<file path="src/rtl/act_serializer_pkg.sv">
// Shared accelerator constants for the activation serializer: default width,
// FSM encoding and the precision clamp target.
package act_serializer_pkg;

  localparam int DATA_W_DEF = 8;
  localparam int PREC_W     = 4;

  // Out-of-range precision (0 or above the word width) falls back to full width.
  localparam int PREC_CLAMP_DEF = DATA_W_DEF;

  typedef enum logic {
    ST_IDLE  = 1'b0,
    ST_SHIFT = 1'b1
  } ser_state_t;

endpackage

</file>
<file path="src/rtl/act_serializer.sv">
// Parallel-to-serial activation converter feeding act_fifo one bit per write,
// LSB first, with a one-entry holding register for bubble-free word chaining.
module act_serializer
  import act_serializer_pkg::*;
#(
  parameter int DATA_W = DATA_W_DEF
) (
  input  logic              clk,
  input  logic              rst,
  input  logic              clear,
  input  logic              in_valid,
  output logic              in_ready,
  input  logic [DATA_W-1:0] in_data,
  input  logic [PREC_W-1:0] precision,
  input  logic              fifo_full,
  output logic              wr_en,
  output logic              dout,
  output logic              word_done,
  output logic              busy
);

  localparam int CW = $clog2(DATA_W + 1);

  ser_state_t        state, state_nx;
  logic              hold_valid;
  logic [DATA_W-1:0] hold_data;
  logic [CW-1:0]     hold_prec;
  logic [DATA_W-1:0] shreg;
  logic [CW-1:0]     sh_prec;
  logic [CW-1:0]     bit_cnt;
  logic [CW-1:0]     prec_cl;
  logic              accept, shift_en, last, load;

  always_comb begin
    prec_cl = CW'(DATA_W);
    if (precision != '0 && int'(precision) <= DATA_W)
      prec_cl = CW'(precision);
  end

  // in_ready depends only on registered state, so clear is folded in here.
  assign accept   = in_valid && !hold_valid && !clear;
  assign shift_en = (state == ST_SHIFT) && !fifo_full;
  assign last     = (bit_cnt == sh_prec - CW'(1));
  assign load     = hold_valid && ((state == ST_IDLE) || (shift_en && last));

  always_ff @(posedge clk or negedge rst) begin
    if (!rst) state <= ST_IDLE;
    else      state <= state_nx;
  end

  always_comb begin
    state_nx = state;
    case (state)
      ST_IDLE:  if (hold_valid) state_nx = ST_SHIFT;
      ST_SHIFT: if (shift_en && last && !hold_valid) state_nx = ST_IDLE;
      default:  state_nx = ST_IDLE;
    endcase
    if (clear) state_nx = ST_IDLE;
  end

  always_comb begin
    in_ready = !hold_valid;
    wr_en    = shift_en;
    dout     = (state == ST_SHIFT) && shreg[0];
    busy     = hold_valid || (state == ST_SHIFT);
  end

  always_ff @(posedge clk or negedge rst) begin
    if (!rst) begin
      hold_valid <= 1'b0;
      hold_data  <= '0;
      hold_prec  <= '0;
      shreg      <= '0;
      sh_prec    <= '0;
      bit_cnt    <= '0;
      word_done  <= 1'b0;
    end else if (clear) begin
      hold_valid <= 1'b0;
      hold_data  <= '0;
      hold_prec  <= '0;
      shreg      <= '0;
      sh_prec    <= '0;
      bit_cnt    <= '0;
      word_done  <= 1'b0;
    end else begin
      word_done <= shift_en && last;
      if (load) begin
        shreg   <= hold_data;
        sh_prec <= hold_prec;
        bit_cnt <= '0;
      end else if (shift_en) begin
        shreg   <= shreg >> 1;
        bit_cnt <= bit_cnt + CW'(1);
      end
      // accept and load are exclusive: accept needs the hold empty, load needs it full.
      if (accept) begin
        hold_valid <= 1'b1;
        hold_data  <= in_data;
        hold_prec  <= prec_cl;
      end else if (load) begin
        hold_valid <= 1'b0;
      end
    end
  end

endmodule

</file>
<file path="config.mk">
export PLATFORM = asap7
export DESIGN_NAME = act_serializer
export DESIGN_NICKNAME = d
export VERILOG_FILES = /design/src/rtl/act_serializer_pkg.sv /design/src/rtl/act_serializer.sv
export SDC_FILE = /design/constraint.sdc
export NUM_CORES = 1
export LEC_CHECK = 0
export BUFFER_PORTS_ARGS = -buffer_cell BUFx2_ASAP7_75t_R
export CAP_MARGIN = 25
export CORE_AREA = 1.2 1.2 9.5 11.4
export CORNER = TC
export DETAILED_ROUTE_END_ITERATION = 10
export DIE_AREA = 0 0 10.7 12.6
export PLACE_DENSITY = 0.58
export SETUP_SLACK_MARGIN = 2.0
export SKIP_LAST_GASP = 1
export SYNTH_ARGS = -nofsm -noshare
export SYNTH_HDL_FRONTEND = slang
export SYNTH_SLANG_ARGS = --single-unit
</file>
<file path="constraint.sdc">
# times in ps, capacitances in fF
create_clock -name clk -period 280 [get_ports clk]
set_clock_uncertainty 10 [all_clocks]
set_input_delay 28 -clock clk [delete_from_list [all_inputs] [get_ports clk]]
set_output_delay 28 -clock clk [all_outputs]
set_load 1 [all_outputs]
</file>
After elaboration in Yosys (flattened, before gate mapping) --
Index checks and enable logic that the tools add are counted.
Cells by class: $add $sub $neg 2, multipliers 0, div/mod/pow operators 0, order comparisons 1, eq/ne operators 1, shift-type cells 0, muxes and demuxes 21, bitwise gates (word level) 1, reductions and logical operators 18
Operators with widths (number):
- 8-bit 2-to-1 mux | 5
- 4-bit 2-to-1 mux | 8
- 1-bit logical AND | 8
- 1-bit 2-to-1 mux | 7
- 3-bit nonzero test | 2
- 4-bit by 1-bit adder with 4-bit output, second input constant | 1
- 4-bit equality test | 1
- 4-bit less-or-equal comparator, second input constant | 1
- 2-bit nonzero test | 2
- 4-bit nonzero test | 1
- 4-bit by 1-bit subtractor with 4-bit output, second input constant | 1
- 1-bit logical NOT | 3
- 1-bit logical OR | 2
- 1-bit one-hot mux with 2 select lines | 1
- 1-bit inverter | 1
Storage, ports and cells: bits in registers 31, latch bits 0, bits in writable memories 0, bits in read-only memories 0, output and inout port bits 5, word-level logic and storage cells 52, memories kept 0

Depth between registers and ports, before layout --
Gate-level depths: netlist of run 1.
word-level depth 8, depth in mapped cells 8, depth with buffers taken out 6

Least setup slack after synthesis of run 1 --
OpenSTA, ideal clock, no wires.
path type register to register, start point register sh_prec[3], end point register shreg[7], arrival time 259.2 ps, data required time 242.5 ps, slack -16.7 ps, stages on the path, launching flop included 7, period minus slack after synthesis 296.7 ps, cells stage by stage DFFASRHQNx1 -> XOR2x1 -> AND4x1 -> NOR3x1 -> BUFx3 -> OR4x1 -> NAND3x1
On the way: word-level cells in the longest chain between the ends 7
Ends and longest elaborated chain:
- start, declared | line act_serializer.sv:29 | logic [CW-1:0] sh_prec;
- start signal, assigned | line act_serializer.sv:89 | sh_prec <= hold_prec;
- 4-bit by 1-bit subtractor with 4-bit output (*) | line act_serializer.sv:43 | assign last = (bit_cnt == sh_prec - CW'(1));
- 4-bit equality test (*) | line act_serializer.sv:43
- 1-bit logical AND (*) | line act_serializer.sv:44 | assign load = hold_valid && ((state == ST_IDLE) || (shift_en && last));
- 1-bit logical OR (*) | line act_serializer.sv:44
- 1-bit logical AND (*) | line act_serializer.sv:44
- 8-bit 2-to-1 mux | line act_serializer.sv:87 | if (load) begin
- 8-bit 2-to-1 mux | line act_serializer.sv:77 | end else if (clear) begin
- end signal, assigned | line act_serializer.sv:88 | shreg <= hold_data;
- end signal, assigned | line act_serializer.sv:92 | shreg <= shreg >> 1;
- end, declared | line act_serializer.sv:28 | logic [DATA_W-1:0] shreg;
Every way passes the cells marked *; elsewhere a longest branch is shown, timed or not. A chain may end at the register's enable or synchronous reset.

Worst setup path in the final report of run 1 --
start point register sh_prec[3], end point register bit_cnt[3]
On the way: word-level cells in the longest chain between the ends 7
Ends and longest elaborated chain:
- 4-bit by 1-bit subtractor with 4-bit output (*) | line act_serializer.sv:43
- 4-bit equality test (*) | line act_serializer.sv:43
- 1-bit logical AND (*) | line act_serializer.sv:44
- 1-bit logical OR (*) | line act_serializer.sv:44
- 1-bit logical AND (*) | line act_serializer.sv:44
- 4-bit 2-to-1 mux | line act_serializer.sv:87
- 4-bit 2-to-1 mux | line act_serializer.sv:77
- end signal, assigned | line act_serializer.sv:93 | bit_cnt <= bit_cnt + CW'(1);
- end, declared | line act_serializer.sv:30 | logic [CW-1:0] bit_cnt;
Marks and branches as above.

==> results.sh, run 1 <==
export IMPL_die_area_um2=135
export IMPL_status="finished, violations left"
export IMPL_grt_remaining_overflow=0
export IMPL_synth_area_leaders="DFFASRHQNx1, OA31x2, OR3x1"
export IMPL_slew_headroom=0.576
export IMPL_drtAntennaViolNets=0
export IMPL_via_count=2452
export IMPL_finalMaxSlewViolations=0
export IMPL_grt_pass1_vias=2298
export IMPL_dp_cells=356
export IMPL_drc=0
export IMPL_layout_worst_path_cycle_share=1.01
export IMPL_cap_violations=0
export IMPL_async_flop_share=1.00
export IMPL_vias_per_cell=6.26
export IMPL_cp_cell_sequence="XNOR2x1 > OA211x2 > NOR3x2 > OA31x2 > OA211x2"
export IMPL_setup_tns_final_ps=-15.0
export IMPL_wl_per_cell_um=1.71
export IMPL_p_int_mw=0.157
export IMPL_ctsHtreeMaxLevel=2
export IMPL_synth_top_cells_by_count="DFFASRHQNx1, OR3x1, INVx1"
export IMPL_initial_core_util=0.391
export IMPL_yosysUniqueCellTypes=33
export IMPL_gp_congestion=0.520
export IMPL_worst_pin_slew_ps=136
export IMPL_fmax_mhz=3540
export IMPL_clk_latency_ps=53
export IMPL_critPathBufInv=0
export IMPL_utilization=0.494
export IMPL_synth_flop_cell="DFFASRHQNx1"
export IMPL_violations="setup timing"
export IMPL_cts_clk_slew_worst_paths_ps=29
export IMPL_drt_m2_wl_um=254
export IMPL_core_area_um2=82.0
export IMPL_ir_worst_vdd_mv=1.64
export IMPL_ios=22
export IMPL_routed_wl_m3_um=349
export IMPL_cts_buffers_inserted=5
export IMPL_grt_max_degree=32
export IMPL_setup_viol=12
export IMPL_hold_violations=0
export IMPL_crit_family="compound AO/OA/AOI/OAI gates"
export IMPL_route_m4_wl_um=52
export IMPL_cts_tree="built"
export IMPL_yosysMostFrequentCell="DFFASRHQNx1"
export IMPL_fin_hold_ws_ps=3.64
export IMPL_switchingPower_mw=0.0904
export IMPL_rows=37
export IMPL_grtUsageTotal=0.0628
export IMPL_numPortBuffers=21
export IMPL_layout_drive_gt1_share=0.381
export IMPL_worstSetupStartpointType="flip-flop"
export IMPL_synth_seq_cells=31
export IMPL_drt_total_wl_um=669
export IMPL_num_nets_final=334
export IMPL_ys_seq_area_frac=0.367
export IMPL_dpl_hpwl_um=457
export IMPL_ys_warn_count=1
export IMPL_sw_frac_of_total=0.365
export IMPL_crit_path_end_kind="flip-flop"
export IMPL_syn_avg_cell_area_um2=0.138
export IMPL_crit_type="flip-flop to flip-flop"
export IMPL_final_cell_count_no_fill=392
export IMPL_yosysTopAreaCellShare=0.367
export IMPL_synthesis_area_um2=32.0
export IMPL_clockBufferDepth=2
export IMPL_root_buffer="BUFx2"
export IMPL_comb_power_share=0.255
export IMPL_firstDrtPassIters=4
export IMPL_cpPeakStageDelay_ps=79
export IMPL_power_leakage_nw=32.5
export IMPL_die_h_um=12.6
export IMPL_p_per_area_nw_per_um2=6110
export IMPL_grt_pass1_wl_um=1090
export IMPL_cp_max_fo=6
export IMPL_worst_endpoint_required_ps=306
export IMPL_drt_iter0_drc=41
export IMPL_rsz0062_at_grt="true"
export IMPL_p_clk_frac=0.382
export IMPL_synth_largest_area_cell="DFFASRHQNx1"
export IMPL_area_growth_pct=26.4
export IMPL_cpMaxStageDelayCell="DFFASRHQNx1"
export IMPL_cpMostUsedCell="OA211x2"
export IMPL_min_path_type="primary input to flip-flop"
export IMPL_antenna_cells=0
export IMPL_seqPwrFrac=0.362
export IMPL_post_route_min_period_ps=282
export IMPL_cts_sinks=31
export IMPL_die_w_um=10.7
export IMPL_setup_slack_ps=-2.28
export IMPL_synthCells=232
export IMPL_worstPathArrival_ps=309
==> power groups by stage <==
stage               sequential (mW)  clock, mW  combinational, mW
floorplan                    0.0921          0             0.0427
global placement             0.0924          0             0.0561
detailed placement           0.0925          0             0.0562
CTS                          0.0897     0.0956             0.0632
global route                 0.0901     0.0994             0.0664
finish                       0.0897     0.0946             0.0631
==> timing repair <==
action	in CTS	in global routing
setup buffers	1	0
resized for setup	5	1
gates cloned	1	0
hold buffers	26	0
endpoints found under the hold margin	42	0
endpoints found under the setup margin	17	19
pin swaps	11	6
==> registers in the layout, summed over array words and instances (netlist names) <==
register,cells
bit_cnt,4
hold_data,8
hold_prec,4
hold_valid,1
sh_prec,4
shreg,8
state,1
word_done,1
==> worst register-to-register path: stages (launching register included) <==
cell and delay, ps:
DFFASRHQNx1 79, XNOR2x1 31, OA211x2 47, NOR3x2 26
OA31x2 42, OA211x2 32
==> logic make-up (layout without fill, tap and decap cells) <==
group / Yosys count / after routing / share of synthesized area
compound gates: 57 / 57 / 0.249
other cells: 1 / 31 / 0.00137
simple gates: 88 / 89 / 0.258
xor+xnor: 7 / 7 / 0.0360
buf+inv: 48 / 103 / 0.0897
flops: 31 / 31 / 0.367
==> layout by cell type, fill, tap and decap left out, types with 9 or more instances in the layout <==
| cell | n |
|---|---|
| BUFx2 | 52 |
| DFFASRHQNx1 | 31 |
| TIEHIx1 | 31 |
| OR3x1 | 29 |
| INVx1 | 27 |
| NOR2x1 | 24 |
| BUFx3 | 14 |
| OA31x2 | 12 |
| AND5x1 | 11 |
| OA21x2 | 10 |
| AO22x1 | 9 |
==> worst paths after layout <==
path	from	cells after the start	endpoint	slack [ps]
setup / recovery	sh_prec[3]	5	bit_cnt[3]	-2
hold / removal	in_valid	3	hold_valid	4
setup reg to reg	sh_prec[3]	5	bit_cnt[3]	-2
hold reg to reg	hold_data[0]	2	hold_data[0]	63
max in group asynchronous	rst	4	shreg[5]	173
min in group asynchronous	rst	3	shreg[4]	15
==> metrics by stage <==
stage,total power [mW],area [µm²],worst slack [ps]
5_1_grt,0.256,40.5,-8.70
3_5_place_dp,0.149,37.3,-15.4
6_report,0.247,40.5,-2.28
4_1_cts,0.248,40.5,-0.748
2_1_floorplan,0.135,33.4,-10.8
3_3_place_gp,0.149,37.3,-12.4
==> final cells by class <==
| cell class | count | area, µm² |
|---|---|---|
| Sequential cell | 31 | 11.8 |
| Timing Repair Buffer | 67 | 5.53 |
| Clock inverter | 1 | 0.0729 |
| Tie cell | 31 | 1.36 |
| Clock buffer | 7 | 0.744 |
| Multi-Input combinational cell | 153 | 17.6 |
| Tap cell | 74 | 2.16 |
| Inverter | 28 | 1.24 |
| Fill cell | 450 | 41.5 |
==> layer usage <==
| layer | GRT usage | part of all wire | up-vias |
|---|---|---|---|
| M7 | 0 | 0 | - |
| M6 | 0 | 0 | 0 |
| M5 | 0.0162 | 0.019 | 0 |
| M4 | 0.0219 | 0.078 | 14 |
| M3 | 0.131 | 0.52 | 108 |
| M2 | 0.136 | 0.38 | 1365 |
| M1 | - | - | 965 |
Power figures use the tool's default switching activity.
==> run 2: changes to the inputs <==
CTS_CLUSTER_DIAMETER = 30   (was not set)
RECOVER_POWER = 100   (was not set)
==> run 2 against run 1 <==
Compared with the run above: the flow still finishes with violations (setup timing); critical path depth stayed put; via count about the same; combinational power shrank 0.8%; cell area down 0.22%; total power is 0.27% lower; cell count unchanged; worst setup slack unchanged; routed wire length is the same; flip-flop and latch count is the same; maximum frequency unchanged; highest routed layer unchanged.
==> results.sh, run 2 (synthesis gave the netlist of run 1 again) <==
export IMPL_status="finished, violations left"
export IMPL_violations="setup timing"
export IMPL_dpl_hpwl_um=457
export IMPL_rows=37
export IMPL_area_growth_pct=26.1
export IMPL_cts_clk_slew_worst_paths_ps=29
export IMPL_routed_wl_m3_um=349
export IMPL_antenna_cells=0
export IMPL_fmax_mhz=3540
export IMPL_root_buffer="BUFx2"
export IMPL_cpPeakStageDelay_ps=79
export IMPL_finalMaxSlewViolations=0
export IMPL_cts_tree="built"
export IMPL_stdcell_area_um2=40.4
export IMPL_crit_family="compound AO/OA/AOI/OAI gates"
export IMPL_core_area_um2=82.0
export IMPL_layout_worst_path_cycle_share=1.01
export IMPL_final_common_cell="BUFx2"
export IMPL_fillers=451
export IMPL_via_count=2453
export IMPL_seqPwrFrac=0.363
export IMPL_cpMostUsedCell="OA211x2"
export IMPL_regArea_um2=11.8
export IMPL_num_nets_final=334
export IMPL_critPathBufInv=0
export IMPL_post_route_min_period_ps=282
export IMPL_die_h_um=12.6
export IMPL_hold_violations=0
export IMPL_numPortBuffers=21
export IMPL_setup_viol=12
export IMPL_grt_pass1_vias=2298
export IMPL_cpMaxStageDelayCell="DFFASRHQNx1"
export IMPL_multi_input_area_um2=17.6
export IMPL_sw_frac_of_total=0.366
export IMPL_worstPathArrival_ps=309
export IMPL_firstDrtPassIters=4
export IMPL_switchingPower_mw=0.0903
export IMPL_ctsHtreeMaxLevel=2
export IMPL_clk_latency_ps=53
export IMPL_route_m4_wl_um=52
export IMPL_drt_iter0_drc=41
export IMPL_worstSetupStartpointType="flip-flop"
export IMPL_drt_m2_wl_um=254
export IMPL_final_cell_mix="BUFx2, DFFASRHQNx1, TIEHIx1"
export IMPL_grt_pass1_wl_um=1090
export IMPL_min_path_type="primary input to flip-flop"
export IMPL_reg_top3="hold_data (8), shreg (8)"
export IMPL_worst_endpoint_required_ps=306
export IMPL_place_area_um2=37.3
export IMPL_cap_violations=0
export IMPL_cts_buffers_inserted=5
export IMPL_initial_core_util=0.391
export IMPL_worst_pin_slew_ps=136
export IMPL_grt_remaining_overflow=0
export IMPL_crit_path_end_kind="flip-flop"
export IMPL_gp_congestion=0.520
export IMPL_vias_per_cell=6.26
export IMPL_p_per_area_nw_per_um2=6110
export IMPL_slew_headroom=0.576
export IMPL_cts_sinks=31
export IMPL_utilization=0.493
export IMPL_grtUsageTotal=0.0628
export IMPL_fin_hold_ws_ps=3.64
export IMPL_wl_per_cell_um=1.71
export IMPL_ir_worst_vdd_mv=1.64
export IMPL_drtAntennaViolNets=0
export IMPL_die_area_um2=135
export IMPL_setup_slack_ps=-2.28
export IMPL_p_int_mw=0.156
export IMPL_cp_max_fo=6
export IMPL_crit_type="flip-flop to flip-flop"
export IMPL_rsz0062_at_grt="true"
export IMPL_drc=0
export IMPL_p_clk_frac=0.383
export IMPL_comb_power_share=0.254
export IMPL_cp_cell_sequence="XNOR2x1 > OA211x2 > NOR3x2 > OA31x2 > OA211x2"
export IMPL_die_w_um=10.7
export IMPL_ios=22
export IMPL_drt_total_wl_um=669
export IMPL_clockBufferDepth=2
export IMPL_grt_max_degree=32
export IMPL_power_leakage_nw=32.2
export IMPL_layout_drive_gt1_share=0.377
[run 2: cell count changes in the layout (fill, tap and decap cells not counted)]
cell | before | now
BUFx2 | 52 | 53
BUFx6f | 6 | 5
INVx1 | 27 | 28
INVx2 | 1 | 0
[run 2: power by group through the flow]
| stage | sequential (mW) | combinational [mW] | clock, mW |
|---|---|---|---|
| 2_1_floorplan | 0.0921 | 0.0427 | 0 |
| 3_3_place_gp | 0.0924 | 0.0561 | 0 |
| 3_5_place_dp | 0.0925 | 0.0562 | 0 |
| 4_1_cts | 0.0897 | 0.0632 | 0.0956 |
| 5_1_grt | 0.0900 | 0.0658 | 0.0994 |
| 6_report | 0.0896 | 0.0626 | 0.0946 |
[run 2: path summary, 6_finish.rpt]
kind,start,endpoint,slack (ps),cells past startpoint
worst max-delay path,sh_prec[3],bit_cnt[3],-2,5
worst min-delay path,in_valid,hold_valid,4,3
worst max register to register,sh_prec[3],bit_cnt[3],-2,5
worst min register to register,hold_data[0],hold_data[0],63,2
max in group asynchronous,rst,shreg[5],173,4
min in group asynchronous,rst,shreg[4],15,3
[run 2: per-stage QoR]
stage / TNS [ps] / setup WS (ps) / power, mW / instances
finish: -15.0 / -2.28 / 0.247 / 392
global route: -106 / -8.70 / 0.255 / 392
CTS: -2.02 / -0.748 / 0.248 / 392
detailed placement: -134 / -15.4 / 0.149 / 356
global placement: -93.3 / -12.4 / 0.149 / 356
floorplan: -12.5 / -10.8 / 0.135 / 262
[run 2: layout make-up]
| cell class | instances | area share |
|---|---|---|
| inverters | 28 | 0.0303 |
| clock buffers | 7 | 0.0184 |
| clock inverters | 1 | 0.00181 |
| well taps | 74 | 0.0534 |
| tie cells | 31 | 0.0336 |
| flip-flops and latches | 31 | 0.291 |
| multi-input cells | 153 | 0.436 |
| repair buffers | 67 | 0.135 |
[run 2: what timing repair did]
item | CTS | global route
gates resized for setup | 5 | 1
endpoints found under the setup margin | 17 | 19
cloned | 1 | 0
hold endpoints to repair | 42 | 0
setup buffers | 1 | 0
hold buffers | 26 | 0
pin swaps | 11 | 6
[run 2: tightest hold or removal path, cell delays in order]
cell and delay [ps]:
BUFx2 18, OA21x2 23, OA21x2 15
[run 2: routing by layer]
metal | part of all wire | GRT usage | up-vias
M1 | - | - | 965
M2 | 0.38 | 0.136 | 1366
M3 | 0.52 | 0.131 | 108
M4 | 0.078 | 0.0219 | 14
M5 | 0.019 | 0.0162 | 0
M6 | 0 | 0 | 0
M7 | 0 | 0 | -
==> run 3: changes to the inputs <==
CORE_AREA = 1.2 1.2 8.7 10.3   (was 1.2 1.2 9.5 11.4)
DIE_AREA = 0 0 9.9 11.5   (was 0 0 10.7 12.6)
PLACE_DENSITY = 0.7   (was 0.58)
==> run 3 against run 2 <==
Compared with the run above: critical path depth up 2; global-route usage up 0.78 points; flip-flop and latch count unchanged; clock-buffer cell count unchanged; non-clock buffer count up 4; cell area down 0.51%; register-to-register slack worse by 2 ps; the flow finishes with violations (hold timing, setup timing); cell count down 1.3%; critical path type unchanged; die area down 16%.
==> results.sh, run 3 (synthesis gave the netlist of run 1 again) <==
export IMPL_crit_path_end_kind="flip-flop"
export IMPL_gp_congestion=0.507
export IMPL_cts_clk_slew_worst_paths_ps=33
export IMPL_cp_cell_sequence="BUFx3 > XOR2x1 > AND4x1 > NOR3x1 > BUFx3 > OA31x2 > OR4x1"
export IMPL_core_area_um2=66.4
export IMPL_cp_max_fo=4
export IMPL_slew_headroom=0.567
export IMPL_grt_max_degree=32
export IMPL_ctsHtreeMaxLevel=2
export IMPL_worst_pin_slew_ps=138
export IMPL_antenna_cells=0
export IMPL_crit_type="flip-flop to flip-flop"
export IMPL_drtAntennaViolNets=0
export IMPL_clk_latency_ps=52
export IMPL_cap_violations=0
export IMPL_hold_violations=2
export IMPL_drt_iter0_drc=62
export IMPL_die_w_um=9.90
export IMPL_fillers=366
export IMPL_dpl_hpwl_um=467
export IMPL_p_per_area_nw_per_um2=6140
export IMPL_cts_buffers_inserted=5
export IMPL_drc=0
export IMPL_violations="hold timing, setup timing"
export IMPL_worst_endpoint_required_ps=318
export IMPL_worstSetupStartpointType="flip-flop"
export IMPL_cpMaxStageDelayCell="DFFASRHQNx1"
export IMPL_die_area_um2=114
export IMPL_power_leakage_nw=32.4
export IMPL_final_common_cell="BUFx2"
export IMPL_post_route_min_period_ps=284
export IMPL_status="finished, violations left"
export IMPL_design_power_total_mw=0.247
export IMPL_layout_worst_path_cycle_share=1.02
export IMPL_worstPathArrival_ps=322
export IMPL_drt_total_wl_um=654
export IMPL_grt_pass1_vias=2314
export IMPL_layout_drive_gt1_share=0.377
export IMPL_fin_hold_ws_ps=-0.759
export IMPL_fmax_mhz=3520
export IMPL_via_count=2499
export IMPL_area_growth_pct=25.4
export IMPL_numPortBuffers=21
export IMPL_vias_per_cell=6.46
export IMPL_final_cell_mix="BUFx2, DFFASRHQNx1, TIEHIx1"
export IMPL_grt_pass1_wl_um=1050
export IMPL_setup_slack_ps=-4.48
export IMPL_initial_core_util=0.482
export IMPL_firstDrtPassIters=3
export IMPL_setup_viol=4
export IMPL_rows=33
export IMPL_regArea_um2=11.8
export IMPL_ir_worst_vdd_mv=2.20
export IMPL_num_nets_final=337
export IMPL_ios=22
export IMPL_cpMostUsedCell="BUFx3"
export IMPL_min_path_type="primary input to asynchronous set/reset pin"
export IMPL_cts_tree="built"
export IMPL_cpPeakStageDelay_ps=69
export IMPL_die_h_um=11.5
export IMPL_wl_per_cell_um=1.69
export IMPL_root_buffer="BUFx2"
export IMPL_reg_top3="hold_data (8), shreg (8)"
export IMPL_finalMaxSlewViolations=0
export IMPL_grt_remaining_overflow=0
export IMPL_rsz0062_at_grt="true"
export IMPL_multi_input_area_um2=17.4
export IMPL_grtUsageTotal=0.0706
export IMPL_cts_sinks=31
export IMPL_clockBufferDepth=2
-- run 3: layout make-up --
class | instances | share of cell area
Tie cell | 31 | 0.0337
Multi-Input combinational cell | 152 | 0.433
Sequential cell | 31 | 0.292
Tap cell | 66 | 0.0479
Timing Repair Buffer | 71 | 0.143
Inverter | 28 | 0.0305
Clock inverter | 1 | 0.00181
Clock buffer | 7 | 0.0185
-- run 3: worst paths after layout --
kind / from / endpoint / slack (ps) / cells past startpoint
worst min-delay path: rst / shreg[5] / -0.8 / 2
min in group clk: precision[3] / hold_prec[3] / 5 / 4
worst min register to register: hold_data[0] / hold_data[0] / 64 / 2
max in group asynchronous: rst / sh_prec[1] / 227 / 2
worst max-delay path: bit_cnt[3] / sh_prec[0] / -4 / 7
worst max register to register: bit_cnt[3] / sh_prec[0] / -4 / 7
-- run 3: power breakdown --
part	total, mW	internal (mW)	switching, mW
registers	0.0901	0.0847	0.00539
clock network	0.0943	0.0464	0.0479
logic	0.0623	0.0257	0.0365
-- run 3: metrics by stage --
step	std cells	util	cell area [µm²]	worst slack [ps]	setup TNS, ps
finish	387	0.605	40.2	-4.48	-9.51
global route	387	0.605	40.2	-15.2	-117
CTS	385	0.603	40.0	-5.33	-11.0
detailed placement	352	0.561	37.3	-16.4	-129
global placement	352	0.561	37.3	-11.6	-78.4
floorplan	262	-	33.4	-10.8	-12.5
-- run 3: critical path, delay by kind of cell (launching register included) --
kind	cells	cell delay [ps]
and+or+nand+nor	3	98
DFF	1	69
buffers and inverters	2	58
AOI/OAI and AO/OA	1	25
xor gates and xnor gates	1	20
-- run 3: per-layer routing --
metal  wire length [µm]  part of all wire  vias up  GRT usage
M7                    0                 0        -          0
M6                    0                 0        0          0
M5                   14             0.021        0     0.0180
M4                   61             0.093       14     0.0212
M3                  349              0.53      132      0.155
M2                  229              0.35     1383      0.148
M1                    -                 -      970          -
-- run 3: repair_timing --
action	4_1_cts	5_1_grt
setup buffers	2	1
setup endpoints to repair	15	19
endpoints found under the hold margin	42	1
pin swaps	2	3
resized for setup	2	1
gates cloned	0	0
hold buffers	23	1
